`src/rtl/rd_tlp_axi_pkg.sv`:
```
// rd_tlp_axi_pkg: shared TLP/AXI constants, FSM state type and CplD header packing
package rd_tlp_axi_pkg;
  localparam int DOUBLE_WORD    = 32;
  localparam int HEADER_SIZE    = 4 * DOUBLE_WORD;
  localparam int TLP_DATA_WIDTH = 8 * DOUBLE_WORD;
  localparam int AXI_DATA_WIDTH = TLP_DATA_WIDTH;
  localparam int AXI_ADDR_WIDTH = 64;
  localparam int AXI_ID_WIDTH   = 8;

  localparam logic [7:0] MRD_3DW = 8'b000_00000;
  localparam logic [7:0] MRD_4DW = 8'b001_00000;
  localparam logic [7:0] CPLD    = 8'b010_01010;

  localparam int FMT_TYPE_LSB = 24;
  localparam int TC_LSB       = 20;
  localparam int ATTR_LSB     = 12;
  localparam int REQ_ID_LSB   = 16;
  localparam int TAG_LSB      = 8;

  localparam logic [1:0] AXI_BURST_INCR    = 2'b01;
  localparam logic [3:0] AXI_CACHE_DEFAULT = 4'b0011;
  localparam logic [2:0] AXI_SIZE_32B      = 3'b101;

  typedef enum logic [1:0] {IDLE, AR, DATA, DRAIN} state_t;

  // request fields needed later to build the completion header
  typedef struct packed {
    logic [2:0]  tc;
    logic [1:0]  attr;
    logic [9:0]  len;
    logic [15:0] req_id;
    logic [7:0]  tag;
    logic [4:0]  addr_lo;
  } req_t;

  // byte count is length*4 mod 4096, which is just the 10-bit length shifted by two
  function automatic logic [HEADER_SIZE-1:0] pack_cpld(req_t r, logic [15:0] cid);
    logic [31:0] dw0, dw1, dw2;
    dw0 = {CPLD, 1'b0, r.tc, 4'b0000, 2'b00, r.attr, 2'b00, r.len};
    dw1 = {cid, 3'b000, 1'b0, r.len, 2'b00};
    dw2 = {r.req_id, r.tag, 1'b0, r.addr_lo, 2'b00};
    return {32'h0, dw2, dw1, dw0};
  endfunction
endpackage

```
`src/rtl/rd_tlp_axi_if.sv`:
```
// rd_tlp_axi_if: request TLP, AXI AR/R and CplD TLP signals of the read bridge
interface rd_tlp_axi_if;
  import rd_tlp_axi_pkg::*;
  logic [HEADER_SIZE-1:0]    tlp_hdr;
  logic                      tlp_sop;
  logic                      tlp_eop;
  logic                      tlp_valid;
  logic                      tlp_ready;
  logic [AXI_ID_WIDTH-1:0]   axi_arid;
  logic [AXI_ADDR_WIDTH-1:0] axi_araddr;
  logic [7:0]                axi_arlen;
  logic [2:0]                axi_arsize;
  logic [1:0]                axi_arburst;
  logic                      axi_arlock;
  logic [3:0]                axi_arcache;
  logic [2:0]                axi_arprot;
  logic                      axi_arvalid;
  logic                      axi_arready;
  logic [AXI_ID_WIDTH-1:0]   axi_rid;
  logic [AXI_DATA_WIDTH-1:0] axi_rdata;
  logic [1:0]                axi_rresp;
  logic                      axi_rlast;
  logic                      axi_rvalid;
  logic                      axi_rready;
  logic [HEADER_SIZE-1:0]    cpl_hdr;
  logic [TLP_DATA_WIDTH-1:0] cpl_data;
  logic                      cpl_sop;
  logic                      cpl_eop;
  logic                      cpl_valid;
  logic                      cpl_ready;
  logic                      tlp_error;

  modport slave (
    input  tlp_hdr, tlp_sop, tlp_eop, tlp_valid,
    output tlp_ready,
    output axi_arid, axi_araddr, axi_arlen, axi_arsize, axi_arburst, axi_arlock,
    output axi_arcache, axi_arprot, axi_arvalid,
    input  axi_arready,
    input  axi_rid, axi_rdata, axi_rresp, axi_rlast, axi_rvalid,
    output axi_rready,
    output cpl_hdr, cpl_data, cpl_sop, cpl_eop, cpl_valid,
    input  cpl_ready,
    output tlp_error
  );

  modport master (
    output tlp_hdr, tlp_sop, tlp_eop, tlp_valid,
    input  tlp_ready,
    input  axi_arid, axi_araddr, axi_arlen, axi_arsize, axi_arburst, axi_arlock,
    input  axi_arcache, axi_arprot, axi_arvalid,
    output axi_arready,
    output axi_rid, axi_rdata, axi_rresp, axi_rlast, axi_rvalid,
    input  axi_rready,
    input  cpl_hdr, cpl_data, cpl_sop, cpl_eop, cpl_valid,
    output cpl_ready,
    input  tlp_error
  );
endinterface

```
`src/rtl/rd_tlp_axi.sv`:
```
// rd_tlp_axi: completer read path, MRd TLP -> one AXI INCR burst -> CplD TLP stream
module rd_tlp_axi
  import rd_tlp_axi_pkg::*;
#(
  parameter logic [15:0] COMPLETER_ID = 16'h0100
) (
  input logic          clk,
  input logic          rst,
  rd_tlp_axi_if.slave  bus
);
  state_t                    r_state;
  req_t                      r_req;
  logic                      r_tlp_ready;
  logic                      r_arvalid;
  logic [AXI_ADDR_WIDTH-1:0] r_araddr;
  logic [7:0]                r_arlen;
  logic [AXI_ID_WIDTH-1:0]   r_arid;
  logic [7:0]                r_left;
  logic                      r_first;
  logic [HEADER_SIZE-1:0]    r_cpl_hdr;
  logic [TLP_DATA_WIDTH-1:0] r_cpl_data;
  logic                      r_cpl_sop;
  logic                      r_cpl_eop;
  logic                      r_cpl_valid;
  logic                      r_err;

  logic [31:0] w_dw0, w_dw1, w_dw2, w_dw3;
  logic [7:0]  w_fmt_type;
  logic        w_is_4dw;
  logic        w_is_mrd;
  logic [63:0] w_addr;
  logic [9:0]  w_len_m1;
  logic [7:0]  w_arlen;
  logic        w_accept;
  logic        w_rready;
  logic        w_rfire;
  logic        w_unused;

  assign w_dw0      = bus.tlp_hdr[31:0];
  assign w_dw1      = bus.tlp_hdr[63:32];
  assign w_dw2      = bus.tlp_hdr[95:64];
  assign w_dw3      = bus.tlp_hdr[127:96];
  assign w_fmt_type = w_dw0[FMT_TYPE_LSB +: 8];
  assign w_is_4dw   = w_fmt_type == MRD_4DW;
  assign w_is_mrd   = w_is_4dw || w_fmt_type == MRD_3DW;
  assign w_addr     = w_is_4dw ? {w_dw2, w_dw3[31:2], 2'b00} : {32'h0, w_dw2[31:2], 2'b00};
  // length field minus one wraps 0 to 1023, so beats-1 = (addr[4:2] + len - 1) / 8 with no special case
  assign w_len_m1   = w_dw0[9:0] - 10'd1;
  assign w_arlen    = 8'((11'(w_addr[4:2]) + 11'(w_len_m1)) >> 3);
  assign w_accept   = r_tlp_ready && bus.tlp_valid;
  assign w_rready   = r_state == DATA && (!r_cpl_valid || bus.cpl_ready);
  assign w_rfire    = w_rready && bus.axi_rvalid;
  assign w_unused   = ^{w_dw0[23], w_dw0[19:14], w_dw0[11:10], w_dw1[7:0], w_addr[1:0]};

  assign bus.tlp_ready   = r_tlp_ready;
  assign bus.axi_arid    = r_arid;
  assign bus.axi_araddr  = r_araddr;
  assign bus.axi_arlen   = r_arlen;
  assign bus.axi_arsize  = AXI_SIZE_32B;
  assign bus.axi_arburst = AXI_BURST_INCR;
  assign bus.axi_arlock  = 1'b0;
  assign bus.axi_arcache = AXI_CACHE_DEFAULT;
  assign bus.axi_arprot  = 3'b000;
  assign bus.axi_arvalid = r_arvalid;
  assign bus.axi_rready  = w_rready;
  assign bus.cpl_hdr     = r_cpl_hdr;
  assign bus.cpl_data    = r_cpl_data;
  assign bus.cpl_sop     = r_cpl_sop;
  assign bus.cpl_eop     = r_cpl_eop;
  assign bus.cpl_valid   = r_cpl_valid;
  assign bus.tlp_error   = r_err;

  // request decode, AR issue, R beat capture into the CplD output register, error pulses
  always_ff @(posedge clk or posedge rst) begin
    if (rst) begin
      r_state     <= IDLE;
      r_req       <= '0;
      r_tlp_ready <= 1'b0;
      r_arvalid   <= 1'b0;
      r_araddr    <= '0;
      r_arlen     <= '0;
      r_arid      <= '0;
      r_left      <= '0;
      r_first     <= 1'b0;
      r_cpl_hdr   <= '0;
      r_cpl_data  <= '0;
      r_cpl_sop   <= 1'b0;
      r_cpl_eop   <= 1'b0;
      r_cpl_valid <= 1'b0;
      r_err       <= 1'b0;
    end else begin
      r_err <= 1'b0;
      if (r_cpl_valid && bus.cpl_ready) r_cpl_valid <= 1'b0;
      case (r_state)
        IDLE: begin
          r_tlp_ready <= 1'b1;
          if (w_accept && bus.tlp_sop) begin
            if (!bus.tlp_eop) begin
              r_err   <= 1'b1;
              r_state <= DRAIN;
            end else if (!w_is_mrd) begin
              r_err <= 1'b1;
            end else begin
              r_state     <= AR;
              r_tlp_ready <= 1'b0;
              r_arvalid   <= 1'b1;
              r_araddr    <= {w_addr[63:5], 5'b00000};
              r_arlen     <= w_arlen;
              r_arid      <= w_dw1[TAG_LSB +: 8];
              r_left      <= w_arlen;
              r_first     <= 1'b1;
              r_req       <= '{tc: w_dw0[TC_LSB +: 3], attr: w_dw0[ATTR_LSB +: 2], len: w_dw0[9:0],
                               req_id: w_dw1[REQ_ID_LSB +: 16], tag: w_dw1[TAG_LSB +: 8],
                               addr_lo: w_addr[6:2]};
            end
          end
        end
        DRAIN: if (w_accept && bus.tlp_eop) r_state <= IDLE;
        AR: begin
          if (bus.axi_arready) begin
            r_arvalid <= 1'b0;
            r_state   <= DATA;
          end
        end
        DATA: begin
          if (w_rfire) begin
            r_cpl_valid <= 1'b1;
            r_cpl_data  <= bus.axi_rdata;
            r_cpl_sop   <= r_first;
            r_cpl_eop   <= bus.axi_rlast;
            r_first     <= 1'b0;
            if (r_first) r_cpl_hdr <= pack_cpld(r_req, COMPLETER_ID);
            r_left      <= r_left == 8'd0 ? 8'd0 : r_left - 8'd1;
            r_err       <= bus.axi_rresp != 2'b00 || bus.axi_rid != r_arid || bus.axi_rlast != (r_left == 8'd0);
            if (bus.axi_rlast) begin
              r_state     <= IDLE;
              r_tlp_ready <= 1'b1;
            end
          end
        end
        default: r_state <= IDLE;
      endcase
    end
  end
endmodule
```
`src/flat_wrapper.sv`:
```
// flat-port wrapper written by rule: the top's interface ports become plain ports
module rd_tlp_axi_flat import rd_tlp_axi_pkg::*;
#(
  parameter logic [15:0] COMPLETER_ID = 16'h0100
)
  (clk, rst, bus_tlp_hdr, bus_tlp_sop, bus_tlp_eop, bus_tlp_valid, bus_tlp_ready, bus_axi_arid, bus_axi_araddr, bus_axi_arlen, bus_axi_arsize, bus_axi_arburst, bus_axi_arlock, bus_axi_arcache, bus_axi_arprot, bus_axi_arvalid, bus_axi_arready, bus_axi_rid, bus_axi_rdata, bus_axi_rresp, bus_axi_rlast, bus_axi_rvalid, bus_axi_rready, bus_cpl_hdr, bus_cpl_data, bus_cpl_sop, bus_cpl_eop, bus_cpl_valid, bus_cpl_ready, bus_tlp_error);
  rd_tlp_axi_if bus_i ();
  input logic clk;
  input logic rst;
  input wire logic [$bits(bus_i.tlp_hdr)-1:0] bus_tlp_hdr;
  input wire logic [$bits(bus_i.tlp_sop)-1:0] bus_tlp_sop;
  input wire logic [$bits(bus_i.tlp_eop)-1:0] bus_tlp_eop;
  input wire logic [$bits(bus_i.tlp_valid)-1:0] bus_tlp_valid;
  output wire logic [$bits(bus_i.tlp_ready)-1:0] bus_tlp_ready;
  output wire logic [$bits(bus_i.axi_arid)-1:0] bus_axi_arid;
  output wire logic [$bits(bus_i.axi_araddr)-1:0] bus_axi_araddr;
  output wire logic [$bits(bus_i.axi_arlen)-1:0] bus_axi_arlen;
  output wire logic [$bits(bus_i.axi_arsize)-1:0] bus_axi_arsize;
  output wire logic [$bits(bus_i.axi_arburst)-1:0] bus_axi_arburst;
  output wire logic [$bits(bus_i.axi_arlock)-1:0] bus_axi_arlock;
  output wire logic [$bits(bus_i.axi_arcache)-1:0] bus_axi_arcache;
  output wire logic [$bits(bus_i.axi_arprot)-1:0] bus_axi_arprot;
  output wire logic [$bits(bus_i.axi_arvalid)-1:0] bus_axi_arvalid;
  input wire logic [$bits(bus_i.axi_arready)-1:0] bus_axi_arready;
  input wire logic [$bits(bus_i.axi_rid)-1:0] bus_axi_rid;
  input wire logic [$bits(bus_i.axi_rdata)-1:0] bus_axi_rdata;
  input wire logic [$bits(bus_i.axi_rresp)-1:0] bus_axi_rresp;
  input wire logic [$bits(bus_i.axi_rlast)-1:0] bus_axi_rlast;
  input wire logic [$bits(bus_i.axi_rvalid)-1:0] bus_axi_rvalid;
  output wire logic [$bits(bus_i.axi_rready)-1:0] bus_axi_rready;
  output wire logic [$bits(bus_i.cpl_hdr)-1:0] bus_cpl_hdr;
  output wire logic [$bits(bus_i.cpl_data)-1:0] bus_cpl_data;
  output wire logic [$bits(bus_i.cpl_sop)-1:0] bus_cpl_sop;
  output wire logic [$bits(bus_i.cpl_eop)-1:0] bus_cpl_eop;
  output wire logic [$bits(bus_i.cpl_valid)-1:0] bus_cpl_valid;
  input wire logic [$bits(bus_i.cpl_ready)-1:0] bus_cpl_ready;
  output wire logic [$bits(bus_i.tlp_error)-1:0] bus_tlp_error;
  assign bus_i.tlp_hdr = bus_tlp_hdr;
  assign bus_i.tlp_sop = bus_tlp_sop;
  assign bus_i.tlp_eop = bus_tlp_eop;
  assign bus_i.tlp_valid = bus_tlp_valid;
  assign bus_tlp_ready = bus_i.tlp_ready;
  assign bus_axi_arid = bus_i.axi_arid;
  assign bus_axi_araddr = bus_i.axi_araddr;
  assign bus_axi_arlen = bus_i.axi_arlen;
  assign bus_axi_arsize = bus_i.axi_arsize;
  assign bus_axi_arburst = bus_i.axi_arburst;
  assign bus_axi_arlock = bus_i.axi_arlock;
  assign bus_axi_arcache = bus_i.axi_arcache;
  assign bus_axi_arprot = bus_i.axi_arprot;
  assign bus_axi_arvalid = bus_i.axi_arvalid;
  assign bus_i.axi_arready = bus_axi_arready;
  assign bus_i.axi_rid = bus_axi_rid;
  assign bus_i.axi_rdata = bus_axi_rdata;
  assign bus_i.axi_rresp = bus_axi_rresp;
  assign bus_i.axi_rlast = bus_axi_rlast;
  assign bus_i.axi_rvalid = bus_axi_rvalid;
  assign bus_axi_rready = bus_i.axi_rready;
  assign bus_cpl_hdr = bus_i.cpl_hdr;
  assign bus_cpl_data = bus_i.cpl_data;
  assign bus_cpl_sop = bus_i.cpl_sop;
  assign bus_cpl_eop = bus_i.cpl_eop;
  assign bus_cpl_valid = bus_i.cpl_valid;
  assign bus_i.cpl_ready = bus_cpl_ready;
  assign bus_tlp_error = bus_i.tlp_error;
  rd_tlp_axi #(.COMPLETER_ID(COMPLETER_ID)) u_core (.clk(clk), .rst(rst), .bus(bus_i));
endmodule
```
`config.mk`:
```
export PLATFORM = asap7
export DESIGN_NAME = rd_tlp_axi_flat
export DESIGN_NICKNAME = d
export VERILOG_FILES = /design/src/rtl/rd_tlp_axi_pkg.sv /design/src/rtl/rd_tlp_axi_if.sv /design/src/rtl/rd_tlp_axi.sv /design/src/flat_wrapper.sv
export SDC_FILE = /design/constraint.sdc
export NUM_CORES = 1
export LEC_CHECK = 0
export ABC_AREA = 1
export BUFFER_PORTS_ARGS = -buffer_cell BUFx2_ASAP7_75t_R
export CORE_MARGIN = 1
export CORE_UTILIZATION = 35
export CORNER = WC
export CTS_CLUSTER_SIZE = 8
export DETAILED_ROUTE_END_ITERATION = 8
export PLACE_DENSITY_LB_ADDON = 0.1
export SLEW_MARGIN = 0
export SYNTH_ARGS = -nofsm -noshare
export SYNTH_HDL_FRONTEND = slang
export SYNTH_SLANG_ARGS = --single-unit
```
`constraint.sdc`:
```
# times in ps, capacitances in fF
create_clock -name clk -period 6090 [get_ports clk]
set_input_delay 609 -clock clk [delete_from_list [all_inputs] [get_ports clk]]
set_output_delay 609 -clock clk [all_outputs]
set_load 5 [all_outputs]
```
### After elaboration in Yosys (flattened, before gate mapping)

Index checks and enable logic that the tools add are counted.

* bits in registers: 442
* input port bits: 403
* output and inout bits: 484
* logic and storage cells: 94

* add/subtract/negate cells: 3
* equal/unequal tests: 14
* mux-type cells: 34
* reduce and logical (&&, ||, !) cells: 24

Operator list (number)
* $mux 64: 1
* $mux 8: 5
* $logic_not 8->1: 2
* $pmux 8 s2: 1
* $mux 1: 15
* $mux 2: 7
* $add 3x10->11: 1
* $reduce_and 5->1: 2
* $sub 10x1->10 const B: 1
* $eq 8x6->1 const B: 1
* $ne 2x1->1 const B: 4
* $ne 8x8->1: 1
* $pmux 1 s2: 4
* $pmux 2 s4: 1
* $sub 8x1->8 const B: 1
* $logic_and 1x1->1: 6
* $ne 2x2->1 const B: 3
* $reduce_and 3->1: 2
* $reduce_and 6->1: 1
* $reduce_bool 2->1: 3
* $eq 2x2->1 const B: 2
* $logic_or 1x1->1: 4
* $reduce_and 4->1: 1
* $ne 3x2->1 const B: 1
* 5 further kinds: 5

### Longest topological paths before layout

Gate-level depths: netlist (run 1).

* depth in word-level cells: 7
* mapped depth: 12

### Worst setup path before layout (run 1)

Ideal clock, no wire load.

* path kind: input to output
* start point: input port bus_cpl_ready
* end point: output port bus_axi_rready
* arrival: 691.3 ps
* setup slack: 4789.7 ps
* stages on the path: 2
* cell sequence: OR2x2 -> AND2x2

* longest elaborated chain between the ends: 2

RTL lines
* from (decl): line flat_wrapper.sv:36 `input wire logic [$bits(bus_i.cpl_ready)-1:0] bus_cpl_ready;`
* $logic_or 1x1->1: line rd_tlp_axi.sv:51 `assign w_rready = r_state == DATA && (!r_cpl_valid || bus.cpl_ready);`
* $logic_and 1x1->1: line rd_tlp_axi.sv:51
* to (decl): line flat_wrapper.sv:30 `output wire logic [$bits(bus_i.axi_rready)-1:0] bus_axi_rready;`

Every way passes these cells.

### Final worst setup path (run 1)

* start point: input port bus_cpl_ready
* end point: register u_core.r_cpl_data[130], in the netlist u_core.bus.cpl_data[130]

* longest elaborated chain between the ends: 4

RTL lines
* $logic_or 1x1->1: line rd_tlp_axi.sv:51
* $logic_and 1x1->1: line rd_tlp_axi.sv:51
* $logic_and 1x1->1: line rd_tlp_axi.sv:52 `assign w_rfire = w_rready && bus.axi_rvalid;`
* $reduce_and 2->1 (no line)
* to (signal assigned): line rd_tlp_axi.sv:128 `r_cpl_data <= bus.axi_rdata;`
* to (decl): line rd_tlp_axi.sv:21 `logic [TLP_DATA_WIDTH-1:0] r_cpl_data;`

Every way passes these cells.
A chain may end at the register's enable or synchronous reset.

==> metrics.txt, run 1 <==
cell count of the worst hold path=1; post-layout power=0.354 mW; total number of placement rows=107; actual slew at the worst max-slew pin=296 ps; Clock transition at path regs=17 ps; Clk Latency, worst-skew pair=150 ps; register bit total from synthesis=427; Crit Path Class=input pin to register; net switching power=0.141 mW; first-pass GRT wire length=12600 um; Ant. Diodes=0; commonest non-fill, non-tap cells in the layout=BUFx2 (782), INVx1 (446), TIEHIx1 (432), DFFASRHQNx1 (427), AO21x1 (416); final hold vios=0; cell area after placement=370 um^2; post-layout min period=1467 ps; crit-path most repeated cell=BUFx5; Initial Utilization=35.4%; clock power share=22.5%; Inst Count DP=3518; final worst-path cycle share=24.1%; dpl hpwl=6750 um; DIE WIDTH=31.1 um; Port Buf Inserts=779; Setup-failing EPs final=0; Post-Layout Cell Count=3581; Final Cell Area=389 um^2; Die Y=31.1 um; DRT antenna net count=0; CTS tree=built; Hold WS=87.8 ps; R2R depth=10; synthesized instance count=2153; die area=968 um^2; Distinct cells, synth=37; Gate power share=45.1%; # IOs=887; Int Pwr=0.209 mW; Area Growth Syn to Fin=31.0%; GRT Total Usage=10.5%; sequential share of power=32.4%; IR drop worst, VDD=351 uV; DRT iter0 DRCs=500; Core ar.=839 um^2; Top delay family on crit path=buffers and inverters; Final Max Tran Viols=0; CP Launch Type=input pin; Req. time, crit path=6216 ps; Via Count=22200; clk root buf=BUFx8; CP Depth=10; hold buffer count at cts=0; CP peak stage delay=153 ps; drt wl/cell=2.43 um; fmax=682 MHz; pwr dens=909 mW/mm^2; mapped cell area=297 um^2; largest net degree at the start of global routing=95; most common cell after layout, fill and taps aside=BUFx2; sw frac=39.9%; htree depth=2; Post CTS Setup Buffer Count=0; post-CTS sizing=0; RSZ-0062 raised after global routing=false; P_leak=3710 nW; number of remaining DRC errors=0; total global routing overflow=0; GP Congestion=0.591; CP bufs+invs=6; Clock Skews=18.2 ps; MaxCap Viol Count=0; Pre-Repair DR Iteration Count=4; WL final=8700 um; Slowest cell on crit path=BUFx5; vias in the first global route=20400; fraction of layout cells with a size suffix above 1=28.9%; Max-slew headroom=7.65%; CP arrival=1593 ps; Via density=6.21; status=complete, no violations; total CTS buffers=59; Total Nets Final=3714; HP Class=register to register; CTS Sinks=427; syn avg cell area=0.138 um^2; crit-path cells=BUFx2 -> OR2x2 -> AND3x2 -> BUFx5 -> BUFx6f -> BUFx5 -> BUFx5 -> BUFx3 -> NOR2x1 -> AO21x1; post-synthesis sequential area ratio=54.5%; nature of the critical path endpoint=register; total negative setup slack=0 ps; Max clock buf depth=3; CP max FO=94; Ys Warns=1
[routing by layer]
| layer | track usage [%] | vias to the layer above | wire length (um) |
|---|---|---|---|
| M3 | 18.1 | 1674 | 3530 |
| M5 | 4.55 | 4 | 693 |
| M4 | 7.35 | 575 | 1440 |
| M1 | - | 8165 | - |
| M7 | 0 | - | 0 |
| M2 | 22.4 | 11800 | 3030 |
| M6 | 0 | 0 | 0 |
[synth_stat cells (all sizes together)]
master | count | area, um^2
AO21 | 416 | 36.4
AND2 | 16 | 1.52
AO22 | 1 | 0.131
OR3 | 5 | 0.437
DFFASRHQN | 427 | 162
XOR2 | 19 | 3.08
AOI211 | 2 | 0.350
BUF | 213 | 16.2
AOI22 | 3 | 0.437
AND5 | 1 | 0.117
NAND2 | 53 | 4.93
AND4 | 2 | 0.204
AOI21 | 19 | 2.22
XNOR2 | 4 | 0.642
OA211 | 28 | 3.27
OA21 | 9 | 0.919
TIEHI | 1 | 0.0437
OAI22 | 1 | 0.146
OAI21 | 20 | 2.33
INV | 455 | 20.0
OR2 | 1 | 0.0875
NOR3 | 5 | 0.802
TIELO | 1 | 0.0437
AND3 | 23 | 2.01
NOR2 | 422 | 37.3
NAND3 | 6 | 1.22
[path summary, 6_finish.rpt]
| kind | end | from | slack (ps) |
|---|---|---|---|
| worst max-delay path | u_core.bus.cpl_data[130] | bus_cpl_ready | 4623 |
| min in group asynchronous | u_core.bus.cpl_data[123] | rst | 511 |
| worst min register to register | u_core.bus.axi_arvalid | u_core.bus.axi_arvalid | 88 |
| max in group asynchronous | u_core.bus.cpl_hdr[92] | rst | 5109 |
| worst max register to register | u_core.bus.cpl_data[130] | u_core.r_state[0] | 4948 |
| worst min-delay path | u_core.bus.axi_arvalid | u_core.bus.axi_arvalid | 88 |
[cell type report]
type / count / area (um^2)
clock inverters: 3 / 0.612
flip-flops and latches: 427 / 162
repair buffers: 797 / 58.8
well taps: 268 / 7.81
tie cells: 515 / 22.5
clock buffers: 60 / 18.5
inverters: 455 / 20.1
fillers: 4631 / 451
multi-input cells: 1056 / 98.6
[state kept, by name, indices dropped and copies added, names as in the netlist]
register / cells
u_core.r_first: 1
u_core.bus.axi_araddr: 58
u_core.bus.cpl_sop: 1
u_core.bus.axi_arid: 8
u_core.bus.cpl_eop: 1
u_core.bus.tlp_error: 1
u_core.r_state: 2
u_core.r_req: 35
u_core.bus.cpl_valid: 1
u_core.bus.axi_arlen: 8
u_core.bus.cpl_data: 256
u_core.bus.axi_arvalid: 1
u_core.bus.tlp_ready: 1
u_core.r_left: 8
u_core.bus.cpl_hdr: 45
[cells by family after synthesis]
group                  Yosys count  share of synthesized area (%)
XOR/XNOR                        23                           1.25
buffers and inverters          668                           12.2
other                            2                         0.0295
flip-flops                     427                           54.5
AND/OR/NAND/NOR                534                           16.4
AO/OA/AOI/OAI                  499                           15.6
[metrics by stage]
stage / utilization [%] / setup slack (ps)
final: 46.3 / 4623
after global routing: 46.3 / 4588
after CTS: 46.3 / 4645
after detailed placement: 44.0 / 4500
after global placement: 44.0 / 4505
after floorplan: - / 3387
[power groups by stage]
stage               registers, mW  clock network [mW]  logic (mW)
floorplan                   0.116                   0       0.119
global placement            0.115                   0       0.159
detailed placement          0.116                   0       0.160
CTS                         0.115              0.0807       0.160
global route                0.116              0.0834       0.166
finish                      0.115              0.0794       0.160
Note: power is estimated with default switching activity, not from simulation.
==> run 2: changes to the inputs <==
==> constraint.sdc (replaced) <==
# times in ps, capacitances in fF
create_clock -name clk -period 1230 [get_ports clk]
set_input_delay 123 -clock clk [delete_from_list [all_inputs] [get_ports clk]]
set_output_delay 123 -clock clk [all_outputs]
set_load 5 [all_outputs]
==> run 2 against run 1 <==
  * Cell area rose by 5.3%
  * Worst setup slack worse by 4100 ps
  * Sequential power rose to 4.9 times the previous value
  * Via count up 6.2%
  * First-iteration DRC count fell by 21%
  * Critical path depth decreased by 3
  * Sequential cell count unchanged
  * Clock skew is 0.10 ps higher
  * Combinational power rose to 5.0 times the previous value
  * Die area did not move
==> metrics.txt, run 2 (same netlist as run 1, synthesis figures left out) <==
Total Nets Final=3998; Int Pwr=1.04 mW; Max-slew headroom=9.33%; GP Congestion=0.597; DRT antenna net count=0; Clock transition at path regs=17 ps; Via density=6.11; GRT Total Usage=10.5%; nature of the critical path endpoint=register; total number of placement rows=107; MaxCap Viol Count=0; Port Buf Inserts=779; net switching power=0.703 mW; IR drop worst, VDD=1460 uV; final worst-path cycle share=60.1%; sw frac=40.2%; Core ar.=839 um^2; post-layout min period=740 ps; Clock Skews=18.3 ps; total negative setup slack=0 ps; total global routing overflow=0; # fillers=4519; Die Y=31.1 um; Pre-Repair DR Iteration Count=4; RSZ-0062 raised after global routing=false; hold buffer count at cts=222; Post-Route Utilization=48.8%; Final Max Tran Viols=0; Ant. Diodes=0; number of remaining DRC errors=0; drt wl/cell=2.28 um; DRT iter0 DRCs=397; CP arrival=868 ps; CP Launch Type=register; Post CTS Setup Buffer Count=0; max reg flops=256; Initial Utilization=35.4%; Post-Layout Cell Count=3865; clk root buf=BUFx8; post-route worst setup slack=490 ps; Clk Latency, worst-skew pair=150 ps; Area Growth Syn to Fin=38.0%; WL final=8800 um; HP Class=input pin to register; total CTS buffers=59; vias in the first global route=21700; FF+latch area=162 um^2; status=complete, no violations; post-CTS sizing=0; die area=968 um^2; Req. time, crit path=1358 ps; actual slew at the worst max-slew pin=290 ps; first-pass GRT wire length=12700 um; CTS Sinks=427; final hold vios=0; P_leak=3980 nW; commonest non-fill, non-tap cells in the layout=BUFx2 (1065), INVx1 (446), TIEHIx1 (432), DFFASRHQNx1 (427), AO21x1 (416); area occupied by multi-input gates=98.6 um^2; most common cell after layout, fill and taps aside=BUFx2; dpl hpwl=6760 um; Crit Path Class=register to register; fmax=1350 MHz; clock power share=22.3%; pwr dens=4270 mW/mm^2; DIE WIDTH=31.1 um; sequential share of power=32.2%; fraction of layout cells with a size suffix above 1=34.6%; CTS tree=built; Via Count=23600; htree depth=2; Max clock buf depth=3; largest net degree at the start of global routing=87; Place WS=476 ps; Setup-failing EPs final=0; Gate power share=45.4%; CP max FO=86; # IOs=887; Inst Count DP=3520
[run 2: changes by cell type in the layout (fill, tap and decap cells not counted)]
cell / before / now
BUFx6f: 3 / 2
BUFx3: 3 / 5
BUFx2: 782 / 1065
INVx6: 0 / 1
INVx4: 2 / 1
[run 2: cell type report]
type	instances	share of cell area (%)
inverter	455	4.92
sequential	427	39.5
tap	268	1.91
tie	515	5.50
clock buffer	60	4.52
timing repair buffer	1081	19.4
clock inverter	3	0.150
multi-input combinational	1056	24.1
[run 2: per-stage QoR]
step           power (mW)  area (um^2)  hold WS [ps]
2_1_floorplan        1.15          319          83.0
3_3_place_gp         1.34          370          87.9
3_5_place_dp         1.35          370          90.0
4_1_cts              1.76          405        0.0682
5_1_grt              1.81          409        0.0599
6_report             1.75          409          10.8
[run 2: worst paths after layout]
check | startpoint | end | slack, ps | depth (start not counted)
min | bus_axi_rdata[247] | u_core.bus.cpl_data[247] | 11 | 2
max reg2reg | u_core.r_state[0] | u_core.bus.cpl_data[245] | 490 | 7
max in group asynchronous | rst | u_core.bus.cpl_data[25] | 864 | 4
min in group asynchronous | rst | u_core.bus.cpl_data[40] | 14 | 2
max | u_core.r_state[0] | u_core.bus.cpl_data[245] | 490 | 7
min reg2reg | u_core.bus.axi_arvalid | u_core.bus.axi_arvalid | 89 | 1
[run 2: metal layers]
| metal | global-route usage [%] | wire, um | vias to the layer above |
|---|---|---|---|
| M7 | 0 | 0 | - |
| M6 | 0 | 0 | 0 |
| M1 | - | - | 8734 |
| M5 | 4.01 | 606 | 0 |
| M3 | 19.0 | 3750 | 1775 |
| M2 | 22.6 | 3100 | 12500 |
| M4 | 6.59 | 1350 | 568 |
[run 2: power groups by stage]
stage	sequential [mW]	clock, mW	combinational (mW)
after floorplan	0.564	0	0.581
after global placement	0.567	0	0.777
after detailed placement	0.568	0	0.781
after CTS	0.564	0.397	0.794
after global routing	0.572	0.410	0.828
final	0.563	0.391	0.795
[run 2: worst max-delay path, cell delays in order (launching register included)]
cell         delay [ps]
DFFASRHQNx1         122
INVx2                35
NOR2x2               31
AND3x2               95
BUFx5               117
BUFx5               149
NOR2x1               52
AO21x1               43
==> run 3: changes to the inputs <==
==> constraint.sdc (replaced) <==
# times in ps, capacitances in fF
create_clock -name clk -period 770 [get_ports clk]
set_input_delay 77 -clock clk [delete_from_list [all_inputs] [get_ports clk]]
set_output_delay 77 -clock clk [all_outputs]
set_load 5 [all_outputs]
==> run 3 against run 2 <==
  * Via count is 7.7% higher
  * Sequential power is 60% higher
  * Non-clock buffer count is 399 higher
  * Die area stayed put
  * Largest cell class unchanged
  * Largest power group unchanged
==> metrics.txt, run 3 (same netlist as run 1, synthesis figures left out) <==
status=complete, no violations; Core ar.=839 um^2; Clock Skews=18.6 ps; Initial Utilization=35.4%; post-layout min period=622 ps; Final Cell Area=439 um^2; final worst-path cycle share=80.8%; DIE WIDTH=31.1 um; CP max FO=104; # IOs=887; Total Nets Final=4397; total global routing overflow=0; fraction of layout cells with a size suffix above 1=41.1%; commonest non-fill, non-tap cells in the layout=BUFx2 (1464), INVx1 (446), TIEHIx1 (432), DFFASRHQNx1 (427), AO21x1 (416); Area Growth Syn to Fin=48.0%; DRT iter0 DRCs=627; vias in the first global route=24100; fmax=1610 MHz; CP arrival=752 ps; actual slew at the worst max-slew pin=296 ps; total number of placement rows=107; GP Congestion=0.593; max reg flops=256; Setup-failing EPs final=0; routed wl M4=1310 um; DRT antenna net count=0; final hold vios=0; Max-slew headroom=7.64%; Pre-Repair DR Iteration Count=4; drt wl/cell=2.15 um; most common cell after layout, fill and taps aside=BUFx2; largest net degree at the start of global routing=105; Ant. Diodes=0; Max clock buf depth=3; dpl hpwl=6870 um; CP Launch Type=register; Die Y=31.1 um; Req. time, crit path=900 ps; number of remaining DRC errors=0; post-layout power=2.82 mW; nature of the critical path endpoint=register; M3 wire len=4050 um; Via Count=25400; IR drop worst, VDD=2310 uV; die area=968 um^2; clk root buf=BUFx8; Clk Latency, worst-skew pair=151 ps; Clock transition at path regs=17 ps; P_leak=4400 nW; RSZ-0062 raised after global routing=false; CTS Sinks=427; Post CTS Setup Buffer Count=0; pwr dens=6430 mW/mm^2; Crit Path Class=register to register; HP Class=input pin to asynchronous set/reset pin; GRT Total Usage=11.1%; Port Buf Inserts=779; total negative setup slack=0 ps; WL final=9180 um; htree depth=2; M2 wire length=3290 um; Via density=5.96; MaxCap Viol Count=0; first-pass GRT wire length=13600 um; Final Max Tran Viols=0; cell area after placement=370 um^2; total CTS buffers=59; CTS tree=built
## run 3: path summary, 6_finish.rpt
| kind | from | cells after the start | slack (ps) | end |
|---|---|---|---|---|
| max reg2reg | u_core.r_state[0] | 7 | 148 | u_core.bus.cpl_data[173] |
| max in group asynchronous | rst | 5 | 521 | u_core.bus.axi_araddr[14] |
| min reg2reg | u_core.bus.axi_arlen[5] | 3 | 102 | u_core.bus.axi_arlen[5] |
| min | rst | 4 | 4 | u_core.bus.axi_araddr[12] |
| max | u_core.r_state[0] | 7 | 148 | u_core.bus.cpl_data[173] |
| min in group clk | bus_tlp_eop | 4 | 7 | u_core.bus.tlp_error |
## run 3: worst max-delay path, cell delays in order (launching register included)
cell and delay (ps):
DFFASRHQNx1 122, INVx2 37, NOR2x2 32, AND3x2 74, BUFx6f 62, BUFx6f 113, NOR2x1 55, AO21x1 42
## run 3: where the power goes
group / internal, mW / switching (mW) / total [mW]
registers: 0.773 / 0.126 / 0.899
logic: 0.507 / 0.789 / 1.30
clock network: 0.406 / 0.218 / 0.625
total: 1.69 / 1.13 / 2.82
## run 3: per-stage QoR
step	hold slack (ps)	worst slack (ps)	cells	utilization [%]
after global routing	0.0873	123	4264	52.3
after detailed placement	88.3	166	3525	44.1
after global placement	87.6	170	3525	44.1
after floorplan	69.6	12.1	2666	-
final	4.14	148	4264	52.3
after CTS	0.0140	156	4258	52.2
## run 3: cell type report
class | count | area, um^2
Tap cell | 268 | 7.81
Clock inverter | 3 | 0.612
Multi-Input combinational cell | 1056 | 98.6
Sequential cell | 427 | 162
Fill cell | 4707 | 400
Tie cell | 515 | 22.5
Timing Repair Buffer | 1480 | 109
Clock buffer | 60 | 18.5
Inverter | 455 | 20.2
## run 3: routing by layer
layer  global-route usage, %  vias up
M3                      21.0     1845
M6                         0        0
M1                         -     9530
M4                      5.38      562
M7                         0        -
M2                      25.1    13500
M5                      3.30        2
## run 3: what timing repair did
action,CTS,global route
hold endpoints to repair,425,5
hold buffers,670,5
gates resized for setup,0,0
